File: src/rtl/crc_check.sv
// CRC-5 (x^5+x^2+1) codeword checker: captures a 15-bit {payload, crc} word and checks it serially, MSB first.
// Optional saturating error counter is enabled by defining CRC_CHECK_ERRCNT_EN.
module crc_check (
    input  logic        clk,
    input  logic        rst,
    input  logic        en,
    input  logic [14:0] data_in,
    output logic        busy,
    output logic        done,
    output logic        crc_ok,
    output logic [9:0]  data_out,
    output logic [7:0]  err_cnt
);

    // Handshake: en is a one-cycle valid with no ready; it is accepted in IDLE or DONE
    // and ignored in SHIFT, so the source must not present a word while busy is high.
    typedef enum logic [1:0] {
        IDLE  = 2'd0,
        SHIFT = 2'd1,
        DONE  = 2'd2
    } state_t;

    state_t      state, state_nxt;
    logic [14:0] code_q;
    logic [15:0] code_ext;
    logic [4:0]  lfsr_q, lfsr_nxt;
    logic [3:0]  cnt_q;
    logic        bit_cur, fb, start, last;

    assign start    = en && (state != SHIFT);
    assign last     = (state == SHIFT) && (cnt_q == 4'd0);
    // The counter walks the captured word from bit 14 down to bit 0; the payload stays intact.
    assign code_ext = {1'b0, code_q};
    assign bit_cur  = code_ext[cnt_q];
    assign fb       = lfsr_q[4] ^ bit_cur;
    assign lfsr_nxt = {lfsr_q[3:0], 1'b0} ^ (fb ? 5'b00101 : 5'b00000);

    always_ff @(posedge clk or posedge rst) begin
        if (rst) state <= IDLE;
        else     state <= state_nxt;
    end

    always_comb begin
        state_nxt = state;
        busy      = 1'b0;
        done      = 1'b0;
        case (state)
            IDLE: begin
                if (en) state_nxt = SHIFT;
            end
            SHIFT: begin
                busy = 1'b1;
                if (cnt_q == 4'd0) state_nxt = DONE;
            end
            DONE: begin
                done      = 1'b1;
                state_nxt = en ? SHIFT : IDLE;
            end
            default: state_nxt = IDLE;
        endcase
    end

    always_ff @(posedge clk or posedge rst) begin
        if (rst) begin
            code_q   <= 15'd0;
            lfsr_q   <= 5'd0;
            cnt_q    <= 4'd0;
            crc_ok   <= 1'b0;
            data_out <= 10'd0;
        end else if (start) begin
            code_q <= data_in;
            lfsr_q <= 5'd0;
            cnt_q  <= 4'd14;
        end else if (state == SHIFT) begin
            lfsr_q <= lfsr_nxt;
            cnt_q  <= cnt_q - 4'd1;
            if (cnt_q == 4'd0) begin
                crc_ok   <= (lfsr_nxt == 5'd0);
                data_out <= code_q[14:5];
            end
        end
    end

`ifdef CRC_CHECK_ERRCNT_EN
    logic [7:0] err_q;

    always_ff @(posedge clk or posedge rst) begin
        if (rst) begin
            err_q <= 8'd0;
        end else if (last && (lfsr_nxt != 5'd0) && (err_q != 8'hFF)) begin
            err_q <= err_q + 8'd1;
        end
    end

    assign err_cnt = err_q;
`else
    assign err_cnt = 8'd0;
`endif

endmodule
File: config.mk
export PLATFORM = ihp-sg13g2
export DESIGN_NAME = crc_check
export DESIGN_NICKNAME = d
export VERILOG_FILES = /design/src/rtl/crc_check.sv
export SDC_FILE = /design/constraint.sdc
export NUM_CORES = 1
export LEC_CHECK = 0
export BUFFER_PORTS_ARGS = -buffer_cell sg13g2_buf_4
export CAP_MARGIN = 20
export CORE_UTILIZATION = 59
export DETAILED_ROUTE_END_ITERATION = 10
export GPL_TIMING_DRIVEN = 0
export HOLD_SLACK_MARGIN = 0.1
export PLACE_DENSITY = 0.87
export SYNTH_ARGS = -nofsm -noshare
export SYNTH_HDL_FRONTEND = slang
export SYNTH_SLANG_ARGS = --single-unit
File: constraint.sdc
create_clock -name clk -period 4 [get_ports clk]
set_clock_uncertainty 0.2 [all_clocks]
set_input_delay 0.4 -clock clk [delete_from_list [all_inputs] [get_ports clk]]
set_output_delay 0.4 -clock clk [all_outputs]
set_load 0.03 [all_outputs]
Yosys cells after proc, flatten, opt, wreduce, memory -nomap -nowiden --
Cells that the tools add are included.
Storage, ports and cells: register bits 37, input bits 18, output and inout bits 21, logic and storage cells 36
Operators by class: add/sub/neg operators 1, magnitude comparators 1, equal/unequal tests 5, muxes and demuxes 13, bitwise operators 3, reduce and logical (&&, ||, !) cells 7
Operators by type and width (count):
- 2-to-1 mux 5 bit | 2
- 2-to-1 mux 4 bit | 2
- one-hot mux 2 bit (3 select lines) | 1
- logical NOT 5 bit | 1
- less-than comparator 4 x 5 -> 1 bit (second input constant) | 1
- XOR 5 x 3 -> 5 bit | 1
- binary-select mux 1 bit (select 4 bit) | 1
- logical NOT 4 bit | 1
- 2-to-1 mux 1 bit | 4
- 2-to-1 mux 2 bit | 2
- inequality test 2 bit (second input constant) | 2
- subtractor 4 x 1 -> 4 bit (second input constant) | 1
- 2-to-1 mux 3 bit | 1
- AND reduction 3 bit | 1
- == test 2 x 1 -> 1 bit (second input constant) | 1
- == test 2 bit (second input constant) | 1
- logical NOT 2 bit | 1
- inequality test 2 x 1 -> 1 bit (second input constant) | 1
- AND reduction 2 bit | 1
- nonzero test 2 bit | 1
- logical AND 1 bit | 1
- inverter 1 bit | 1
- XOR 1 bit | 1

Logic depth before layout (Yosys ltp) --
Gate-level depths: netlist of the first run.
word-level depth 7, gate-level depth with buffers 7, depth with buffers taken out 6

Worst setup path before layout of the first run --
No wires, ideal clock.
path type register to register, start reg cnt_q[2], end reg lfsr_q[2], library setup time 0.128 ns, arrival 1.004 ns, data required time 3.672 ns, slack 2.668 ns, cell stages (with the launch flop) 8, path buffers 1, clock period less this slack 1.332 ns, cell sequence dfrbpq_1 > buf_16 > mux2_1 > mux4_1 > xnor2_1 > xnor2_1 > a22oi_1 > o21ai_1
On the way: word-level cells in the longest chain between the ends 7
RTL lines:
- start, declared | RTL line 27 | logic [3:0] cnt_q;
- start signal, assigned | RTL line 76 | cnt_q <= cnt_q - 4'd1;
- binary-select mux 1 bit (select 4 bit) | RTL line 34 | assign bit_cur = code_ext[cnt_q];
- 2-to-1 mux 1 bit (not written as such) | RTL line 34
- XOR 1 bit | RTL line 35 | assign fb = lfsr_q[4] ^ bit_cur;
- 2-to-1 mux 3 bit | RTL line 36 | assign lfsr_nxt = {lfsr_q[3:0], 1'b0} ^ (fb ? 5'b00101 : 5'b00000);
- XOR 5 x 3 -> 5 bit | RTL line 36
- 2-to-1 mux 5 bit | RTL line 74 | end else if (state == SHIFT) begin
- 2-to-1 mux 5 bit | RTL line 70 | end else if (start) begin
- end signal, assigned | RTL line 75 | lfsr_q <= lfsr_nxt;
- end, declared | RTL line 26 | logic [4:0] lfsr_q, lfsr_nxt;
No other way between the ends. The select of a mux whose other input is x is not followed. A chain may end at the register's enable or synchronous reset.

Worst setup path after layout of the first run --
start reg cnt_q[2], end reg data_out[7]
On the way: word-level cells in the longest chain between the ends 2
RTL lines:
- logical NOT 4 bit | RTL line 77 | if (cnt_q == 4'd0) begin
- AND reduction 3 bit (no source line)
- end signal, assigned | RTL line 79 | data_out <= code_q[14:5];
- end, declared | RTL line 11 | output logic [9:0] data_out,
No other way between the ends.

==> results.cfg, run 1 <==
[sta]
fmax_mhz = 553
drv_slew = 0
min_period_over_period_pct = 45.2
max_slew_margin_pct = 88.8
layout_min_cycle_time_ns = 1.81
worst_pin_slew_ns = 0.282
finalSetupTns_ns = 0
finalSetupViolCount = 0
finalHoldViolations = 0
rsz0062_at_grt = no
drv_fanout = 0

[outcome]
status = completed

[clock_network]
cts_max_path_buffers = 2
numCtsBuffers = 9
cts_resized = 0
clock-sinks = 37
clock_latency_ns = 0.22
cts_root_buf = buf_4
cts_max_level = 3
path_clk_slew_ns = 0.04
cts_tree = built
hold_buffers = 0
postCtsSetupBuffers = 0

[floorplan]
chipHeight_um = 109
core_area_um2 = 5270
nWellTaps = 0
rows = 19
die_w_um = 109
die_area_um2 = 11800
start_util_pct = 60.9
io_pins = 39

[detailed_routing]
post-route-drc-count = 0
wire_per_inst_um = 26.3
metal2Wirelength_mm = 2.97
maxUsedRoutingLayer = Metal4
vias = 1223
via_per_inst = 5.94
dr_wl_metal3_mm = 2.27
detail-route-antenna-nets = 0
dr.pass1.iters = 4
drt-initial-drc-count = 75
wl_mm = 5.43
wl_metal4_um = 188

[cells_and_area]
layout_common_cells = buf_4, dfrbpq_1, mux2_1
layout.cells.non_filler = 206
fin_area_um2 = 3930
fillers = 205
areaGrowthSynthToFinish_pct = 22.4
final_layout_size_suffix_gt1_share_pct = 23.3
mostFrequentLayoutCell = buf_4
n_antenna_cell = 0
final_util_pct = 74.5
final_nets = 223

[synth]
synth_cell_types = 28
avgSynthCellArea_um2 = 22.1
yosys_warnings = 1
ys.flop_type = dfrbpq_1
syn_area_um2 = 3210
ys_ff_latch = 37
ys_seq_area_share_pct = 56.4
synthCells = 145

[place]
dpl.cell_count = 194
post-dp-hpwl_mm = 4.14
place_area_um2 = 3780
gp_congestion = 0.540
portBuffers = 30

[min_path]
worstHoldPathType = reg -> reg
hp-start = lfsr_q[0]$_DFFE_PP0P_
hold_depth = 2

[pwr]
ir_drop_uv = 1810
power_w = 0.00155
p_per_area_nw_per_um2 = 393
p_leak_nw = 117

[worst_setup_path]
crit_fanout = 8
arrival_ns = 1.71
reg2reg_to = data_out[7]$_DFFE_PP0P_
start_kind = register
cp-startpoint = cnt_q[2]$_DFFE_PP0P_
end_kind = register
criticalPathCategory = reg -> reg
r2r_setup_slack_ns = 2.19
reg2regPathDepth = 9
worstPathRequired_ns = 3.90
crit_path_end = data_out[7]$_DFFE_PP0P_
r2r-start = cnt_q[2]$_DFFE_PP0P_

[global_routing]
grt_max_degree = 9
grt_pass1_wl_mm = 8.76
grt_use_total_pct = 6.78
overflow = 0
grt_pass1_vias = 1314
antenna_found_initial = 0

[flow_run]
cap_viol_max_count = 0
cell usage after synthesis (2+ instances only):
cell	count	area, µm²
a21oi_1	5	45.4
a22oi_1	2	21.7
and2_1	2	18.1
buf_1	9	65.3
buf_2	2	18.1
buf_8	3	70.8
dfrbpq_1	37	1810
inv_1	6	32.7
mux2_1	33	599
nand2_1	5	36.3
nand2b_1	3	27.2
nor2_1	6	43.5
nor2b_1	4	36.3
nor3_1	4	36.3
o21ai_1	8	72.6
xnor2_1	4	58.1
kinds of logic (layout without fill, tap and decap cells):
family	Yosys count	after routing	share of synthesized area, %
other	1	8	0.226
muxes	35	35	20.5
DFF	37	37	56.4
buffers and inverters	21	75	7.23
AOI/OAI and AO/OA	16	16	4.80
and+or+nand+nor	30	30	8.59
xor gates and xnor gates	5	5	2.26
routing by layer:
metal / vias up / track usage (%)
Metal1: 636 / -
Metal4: 0 / 0.445
Metal2: 550 / 18.0
Metal3: 37 / 9.82
Metal5: - / 0
worst max-delay path, stage by stage, from the launching register on:
cell,delay (ns)
dfrbpq_1,0.20
buf_16,0.09
buf_1,0.17
nor3_2,0.18
and2_1,0.14
and2_1,0.09
buf_2,0.10
buf_8,0.08
buf_1,0.22
mux2_1,0.22
where the power goes:
part,switching (W),total [W],internal (W)
logic,0.000245,0.000561,0.000316
clock network,0.0000815,0.000166,0.0000846
registers,0.0000790,0.000819,0.000740
metrics by stage:
stage / hold slack, ns / worst slack [ns]
final: 0.106 / 2.19
after floorplan: 0.0720 / 2.55
after global routing: 0.129 / 2.09
after CTS: 0.106 / 2.21
after detailed placement: 0.0920 / 2.23
after global placement: 0.0855 / 2.29
sequential cells by signal, summed over array words and instances (netlist names):
register / cells
cnt_q: 4
code_q: 15
crc_ok: 1
data_out: 10
lfsr_q: 5
state: 2
final cells by class:
cell class | count | area (µm²) | share of cell area (%)
multi-input combinational | 86 | 1160 | 29.5
tie | 8 | 58.1 | 1.48
clock inverter | 3 | 16.3 | 0.415
timing repair buffer | 42 | 523 | 13.3
sequential | 37 | 1810 | 46.1
buffer | 15 | 200 | 5.08
clock buffer | 9 | 131 | 3.32
inverter | 6 | 32.7 | 0.831
how the worst min path moves through the flow:
stage,to
3_5_place_dp,lfsr_q[1]$_DFFE_PP0P_
2_1_floorplan,lfsr_q[4]$_DFFE_PP0P_
6_report,lfsr_q[1]$_DFFE_PP0P_
4_1_cts,lfsr_q[1]$_DFFE_PP0P_
5_1_grt,lfsr_q[1]$_DFFE_PP0P_
3_3_place_gp,lfsr_q[1]$_DFFE_PP0P_
(Power assumes the default switching activity.)
==> run 2, diff against run 1 <==
- ABC_AREA: default -> 1
- CORE_UTILIZATION: 59 -> 54
- PLACE_DENSITY: 0.87 -> 0.81
- clock period: 4 -> 1.9 ns (I/O delays scaled with it)
==> run 2 against run 1 <==
Net effect:
- critical endpoint is now data_out[4]$_DFFE_PP0P_
- clock-buffer cell count unchanged
- fmax increased by 3.9%
- hold slack got worse by 0.0053 ns
- critical path depth decreased by 1
- clock power increased by 110%
==> results.cfg, run 2 <==
[cells_and_area]
mostFrequentLayoutCell = buf_4
layout_common_cells = buf_4, dfrbpq_1, nand2_1
regMostFlops = code_q
n_antenna_cell = 0
final_util_pct = 76.4
final_layout_size_suffix_gt1_share_pct = 22.3
areaGrowthSynthToFinish_pct = 31.6
reg.largest.list = code_q: 15 flops, data_out: 10 flops, lfsr_q: 5 flops
largest_reg_flops = 15
final_nets = 264

[outcome]
status = completed

[synth]
yosys_warnings = 1
ys_top_cells_by_count = dfrbpq_1, nand2_1, mux2_1
synth.most_common_cell = dfrbpq_1
synth_top_area_cell = dfrbpq_1
yosys.area.top_type_share_pct = 57.3
synthTopCellsByArea = dfrbpq_1, mux2_1, nand2_1, nand3_1, nor2_1
synth_cell_types = 24
ys_seq_area_share_pct = 57.3
avgSynthCellArea_um2 = 18.7
syn_area_um2 = 3160
synthCells = 169
ys_ff_latch = 37
ys.flop_type = dfrbpq_1

[detailed_routing]
dr.pass1.iters = 4
post-route-drc-count = 0
wl_metal4_um = 178
metal2Wirelength_mm = 3.02
drt-initial-drc-count = 109
via_per_inst = 5.23
wl_mm = 5.60
wire_per_inst_um = 22.7
detail-route-antenna-nets = 0
dr_wl_metal3_mm = 2.40
vias = 1293

[worst_setup_path]
crit_fanout = 8
worstPathRequired_ns = 1.81
end_kind = register
cp_slowest_cell = buf_1
start_kind = register
worstPathBufferInverterCount = 4
path_cells = buf_8 > buf_1 > nor2_2 > nand3_1 > nor2_2 > buf_8 > buf_1 > mux2_1
r2r_setup_slack_ns = 0.16
crit_family = buffers and inverters
critPathMaxStageDelay_ns = 0.21
criticalPathCategory = reg -> reg
arrival_ns = 1.65

[place]
portBuffers = 30
post-dp-hpwl_mm = 4.28
gp_congestion = 0.489

[clock_network]
path_clk_slew_ns = 0.04
cts_tree = built
cts_max_path_buffers = 2
clock_latency_ns = 0.22
postCtsSetupBuffers = 0
numCtsBuffers = 9
cts_root_buf = buf_4
cts_max_level = 3
clock-sinks = 37

[floorplan]
die_w_um = 112
die_area_um2 = 12400
start_util_pct = 58.1
core_area_um2 = 5450
chipHeight_um = 112
rows = 19
nWellTaps = 0
io_pins = 39

[pwr]
ir_drop_uv = 6870
p_leak_nw = 114
p_comb_share_pct = 33.5
power_switching_share_pct = 27.1
p_sw_w = 0.000851
share_clk_of_total_power_pct = 11.2
p_per_area_nw_per_um2 = 753
internal_power_w = 0.00229
pwr-share-seq_pct = 55.2

[sta]
finalSetupViolCount = 0
rsz0062_at_grt = no
finalSetupTns_ns = 0
finalHoldViolations = 0
max_slew_margin_pct = 90.7
drv_fanout = 0
layout_min_cycle_time_ns = 1.74
drv_slew = 0
fmax_mhz = 575
worst_pin_slew_ns = 0.233
min_period_over_period_pct = 91.6

[global_routing]
antenna_found_initial = 0
grt_max_degree = 9
grt_pass1_vias = 1433
grt_use_total_pct = 6.90
overflow = 0
grt_pass1_wl_mm = 9.12

[flow_run]
cap_viol_max_count = 0

[min_path]
worstHoldPathType = reg -> reg
-- run 2: kinds of logic (layout without fill, tap and decap cells) --
kind of cell	count (synthesis)	in the layout	share of synthesized area, %
flops	37	37	57.3
compound gates	11	11	3.32
buf+inv	29	100	8.08
simple gates	67	67	17.3
other cells	1	8	0.229
mux	24	24	13.8
-- run 2: power groups by stage --
stage               combinational (W)  clock (W)  sequential (W)
finish                        0.00105   0.000353         0.00173
global route                  0.00115   0.000394         0.00177
CTS                           0.00106   0.000358         0.00174
detailed placement            0.00103          0         0.00175
global placement             0.000977          0         0.00173
floorplan                    0.000626          0         0.00180
-- run 2: per-layer routing --
metal | global-route usage (%) | vias up | part of all wire (%)
Metal4 | 0.503 | 0 | 3.2
Metal3 | 10.2 | 21 | 43
Metal1 | - | 713 | -
Metal5 | 0 | - | 0
Metal2 | 18.0 | 559 | 54
-- run 2: area by class of cell --
| class | count | area, µm² |
|---|---|---|
| Multi-Input combinational cell | 102 | 1090 |
| Sequential cell | 37 | 1810 |
| Inverter | 15 | 88.9 |
| Clock inverter | 3 | 16.3 |
| Timing Repair Buffer | 59 | 802 |
| Clock buffer | 9 | 131 |
| Tie cell | 8 | 58.1 |
| Buffer | 14 | 167 |
| Fill cell | 230 | 1280 |
-- run 2: worst reg2reg max path, delay by kind of cell (launching register included) --
family                 cells  stage delay (ns)
and+or+nand+nor            3             0.48
buffers and inverters      4             0.55
DFF                        1             0.18
muxes                      1             0.21
-- run 2: what timing repair did --
item / CTS / global route
endpoints found under the hold margin: 24 / 0
hold buffers: 17 / 0
gates resized for setup: 0 / 1
endpoints found under the setup margin: 0 / 7
-- run 2: stage by stage --
step / total power, W / cell area, µm² / hold WS (ns) / std cells / setup WS, ns
after floorplan: 0.00242 / 3220 / 0.0783 / 176 / 0.659
after global placement: 0.00271 / 3650 / 0.0916 / 206 / 0.406
after detailed placement: 0.00277 / 3740 / 0.0912 / 218 / 0.0897
after CTS: 0.00315 / 4160 / 0.106 / 247 / 0.0686
after global routing: 0.00331 / 4160 / 0.124 / 247 / 0.0296
final: 0.00314 / 4160 / 0.100 / 247 / 0.160
-- run 2: final timing paths --
path	cells past startpoint	from	to
max	8	cnt_q[0]$_DFFE_PP0P_	data_out[4]$_DFFE_PP0P_
min	2	crc_ok$_DFFE_PP0P_	crc_ok$_DFFE_PP0P_
max reg2reg	8	cnt_q[0]$_DFFE_PP0P_	data_out[4]$_DFFE_PP0P_
min reg2reg	2	crc_ok$_DFFE_PP0P_	crc_ok$_DFFE_PP0P_
max in group asynchronous	5	rst	code_q[1]$_DFFE_PP0P_
min in group asynchronous	3	rst	lfsr_q[2]$_DFFE_PP0P_
==> run 3, diff against run 2 <==
--- a/config.mk
+++ b/config.mk
@@ -10,3 +10,5 @@
 export CAP_MARGIN = 20
-export CORE_UTILIZATION = 54
+export CELL_PAD_IN_SITES_DETAIL_PLACEMENT = 1
+export CELL_PAD_IN_SITES_GLOBAL_PLACEMENT = 1
+export CORE_UTILIZATION = 44
 export DETAILED_ROUTE_END_ITERATION = 10
@@ -14,3 +16,3 @@
 export HOLD_SLACK_MARGIN = 0.1
-export PLACE_DENSITY = 0.81
+export PLACE_DENSITY_LB_ADDON = 0.1
 export SYNTH_ARGS = -nofsm -noshare
==> constraint.sdc (replaced) <==
create_clock -name clk -period 1.9 [get_ports clk]
set_clock_uncertainty 0.2 [all_clocks]
set_input_delay 0.285 -clock clk [delete_from_list [all_inputs] [get_ports clk]]
set_output_delay 0.285 -clock clk [all_outputs]
set_load 0.03 [all_outputs]
==> run 3 against run 2 <==
Net effect:
- register-to-register slack worse by 0.02 ns
- routed wire length up 8.2%
- global-route usage down 0.44 points
- power up 0.52%
- cell count down 0.40%
- design area down 0.39%
- critical path depth unchanged
- die area up 15%
- via count up 2.1%
- flip-flop and latch count unchanged
- fmax down 1.1%
- critical endpoint is now data_out[3]$_DFFE_PP0P_
- largest cell class unchanged
- highest routed layer unchanged
==> results.cfg, run 3 (synthesis results as in run 2) <==
[outcome]
status = completed

[detailed_routing]
via_per_inst = 5.37
detail-route-antenna-nets = 0
wl_mm = 6.06
vias = 1320
drt-initial-drc-count = 60
wire_per_inst_um = 24.6
post-route-drc-count = 0
dr.pass1.iters = 4

[sta]
setup_ws_ns = 0.140
rsz0062_at_grt = no
layout_min_cycle_time_ns = 1.76
fmax_mhz = 568
finalHoldViolations = 0
drv_fanout = 0
min_period_over_period_pct = 92.6
worst_pin_slew_ns = 0.236
finalSetupViolCount = 0
max_slew_margin_pct = 90.6
finalSetupTns_ns = 0
drv_slew = 0

[cells_and_area]
mostFrequentLayoutCell = buf_4
largest_reg_flops = 15
final_util_pct = 59.0
final_layout_size_suffix_gt1_share_pct = 22.4
final_nets = 263
n_antenna_cell = 0
regMostFlops = code_q
register_area_um2 = 1810
reg.largest.list = code_q: 15 flops, data_out: 10 flops, lfsr_q: 5 flops
areaGrowthSynthToFinish_pct = 31.1
layout_common_cells = buf_4, dfrbpq_1, nand2_1
fillers = 459
multiInputGateArea_um2 = 1090

[clock_network]
clock-sinks = 37
cts_max_level = 3
clock_latency_ns = 0.22
cts_tree = built
numCtsBuffers = 9
postCtsSetupBuffers = 0
cts_max_path_buffers = 2
cts_root_buf = buf_4
path_clk_slew_ns = 0.04

[worst_setup_path]
arrival_ns = 1.67
criticalPathCategory = reg -> reg
path_cells = buf_8 > buf_1 > nor2_2 > nand3_1 > nor2_2 > buf_8 > buf_1 > mux2_1
critPathMaxStageDelay_ns = 0.22
crit_fanout = 8
cp_slowest_cell = mux2_1
worstPathRequired_ns = 1.81
end_kind = register
start_kind = register

[pwr]
ir_drop_uv = 4100
p_leak_nw = 186
p_per_area_nw_per_um2 = 760
power_w = 0.00315

[floorplan]
rows = 22
start_util_pct = 45.0
die_w_um = 120
die_area_um2 = 14400
io_pins = 39
chipHeight_um = 120
nWellTaps = 0
core_area_um2 = 7030

[global_routing]
overflow = 0
antenna_found_initial = 0
grt_max_degree = 9
grt_use_total_pct = 6.46
grt_pass1_wl_mm = 9.89
grt_pass1_vias = 1523

[flow_run]
cap_viol_max_count = 0

[place]
portBuffers = 30
post-dp-hpwl_mm = 4.68
gp_congestion = 0.466
post-place-ws_ns = 0.0677

[min_path]
worstHoldPathType = reg -> reg
run 3: cell types whose count changed in the layout (fill, tap and decap cells not counted), sizes merged:
cell | previous run | this run
dlygate4sd3 | 17 | 16
run 3: final timing paths:
check                                      from                 endpoint  slack (ns)  cells past startpoint
setup / recovery           cnt_q[0]$_DFFE_PP0P_  data_out[3]$_DFFE_PP0P_        0.14                      8
hold / removal               crc_ok$_DFFE_PP0P_       crc_ok$_DFFE_PP0P_        0.11                      2
setup reg to reg           cnt_q[0]$_DFFE_PP0P_  data_out[3]$_DFFE_PP0P_        0.14                      8
hold reg to reg              crc_ok$_DFFE_PP0P_       crc_ok$_DFFE_PP0P_        0.11                      2
max in group asynchronous                   rst     cnt_q[3]$_DFFE_PP0P_        0.72                      5
min in group asynchronous                   rst     state[0]$_DFFE_PP0P_        0.21                      3
run 3: critical path, delay by kind of cell, from the launching register on:
kind	cells	cell delay (ns)
buffers and inverters	4	0.54
and+or+nand+nor	3	0.50
muxes	1	0.22
DFF	1	0.18
run 3: final cells by class:
cell class / instances / share of cell area, %
sequential: 37 / 43.7
multi-input combinational: 102 / 26.2
timing repair buffer: 58 / 18.9
buffer: 14 / 4.02
clock buffer: 9 / 3.15
inverter: 15 / 2.14
tie: 8 / 1.40
clock inverter: 3 / 0.394
run 3: metal layers:
layer	vias to the layer above	wire length [µm]	global-route usage [%]	part of all wire, %
Metal5	-	0	0	0
Metal2	602	3570	17.2	59
Metal1	714	-	-	-
Metal3	4	2470	9.59	41
Metal4	0	15	0	0.25
run 3: stage by stage:
stage	cells	hold slack, ns	instance area [µm²]
2_1_floorplan	176	0.0783	3220
3_3_place_gp	206	0.0891	3650
3_5_place_dp	218	0.0993	3740
4_1_cts	246	0.112	4150
5_1_grt	246	0.127	4150
6_report	246	0.109	4150
run 3: timing repair:
item                                    CTS  global route
endpoints found under the hold margin    16             0
hold buffers                             16             0
gates resized for setup                   0             1
endpoints found under the setup margin    0             7
run 3: where the power goes:
| part | total, W | switching, W | internal (W) |
|---|---|---|---|
| registers | 0.00173 | 0.000161 | 0.00157 |
| clock network | 0.000358 | 0.000179 | 0.000178 |
| logic | 0.00106 | 0.000528 | 0.000533 |
| total | 0.00315 | 0.000869 | 0.00228 |
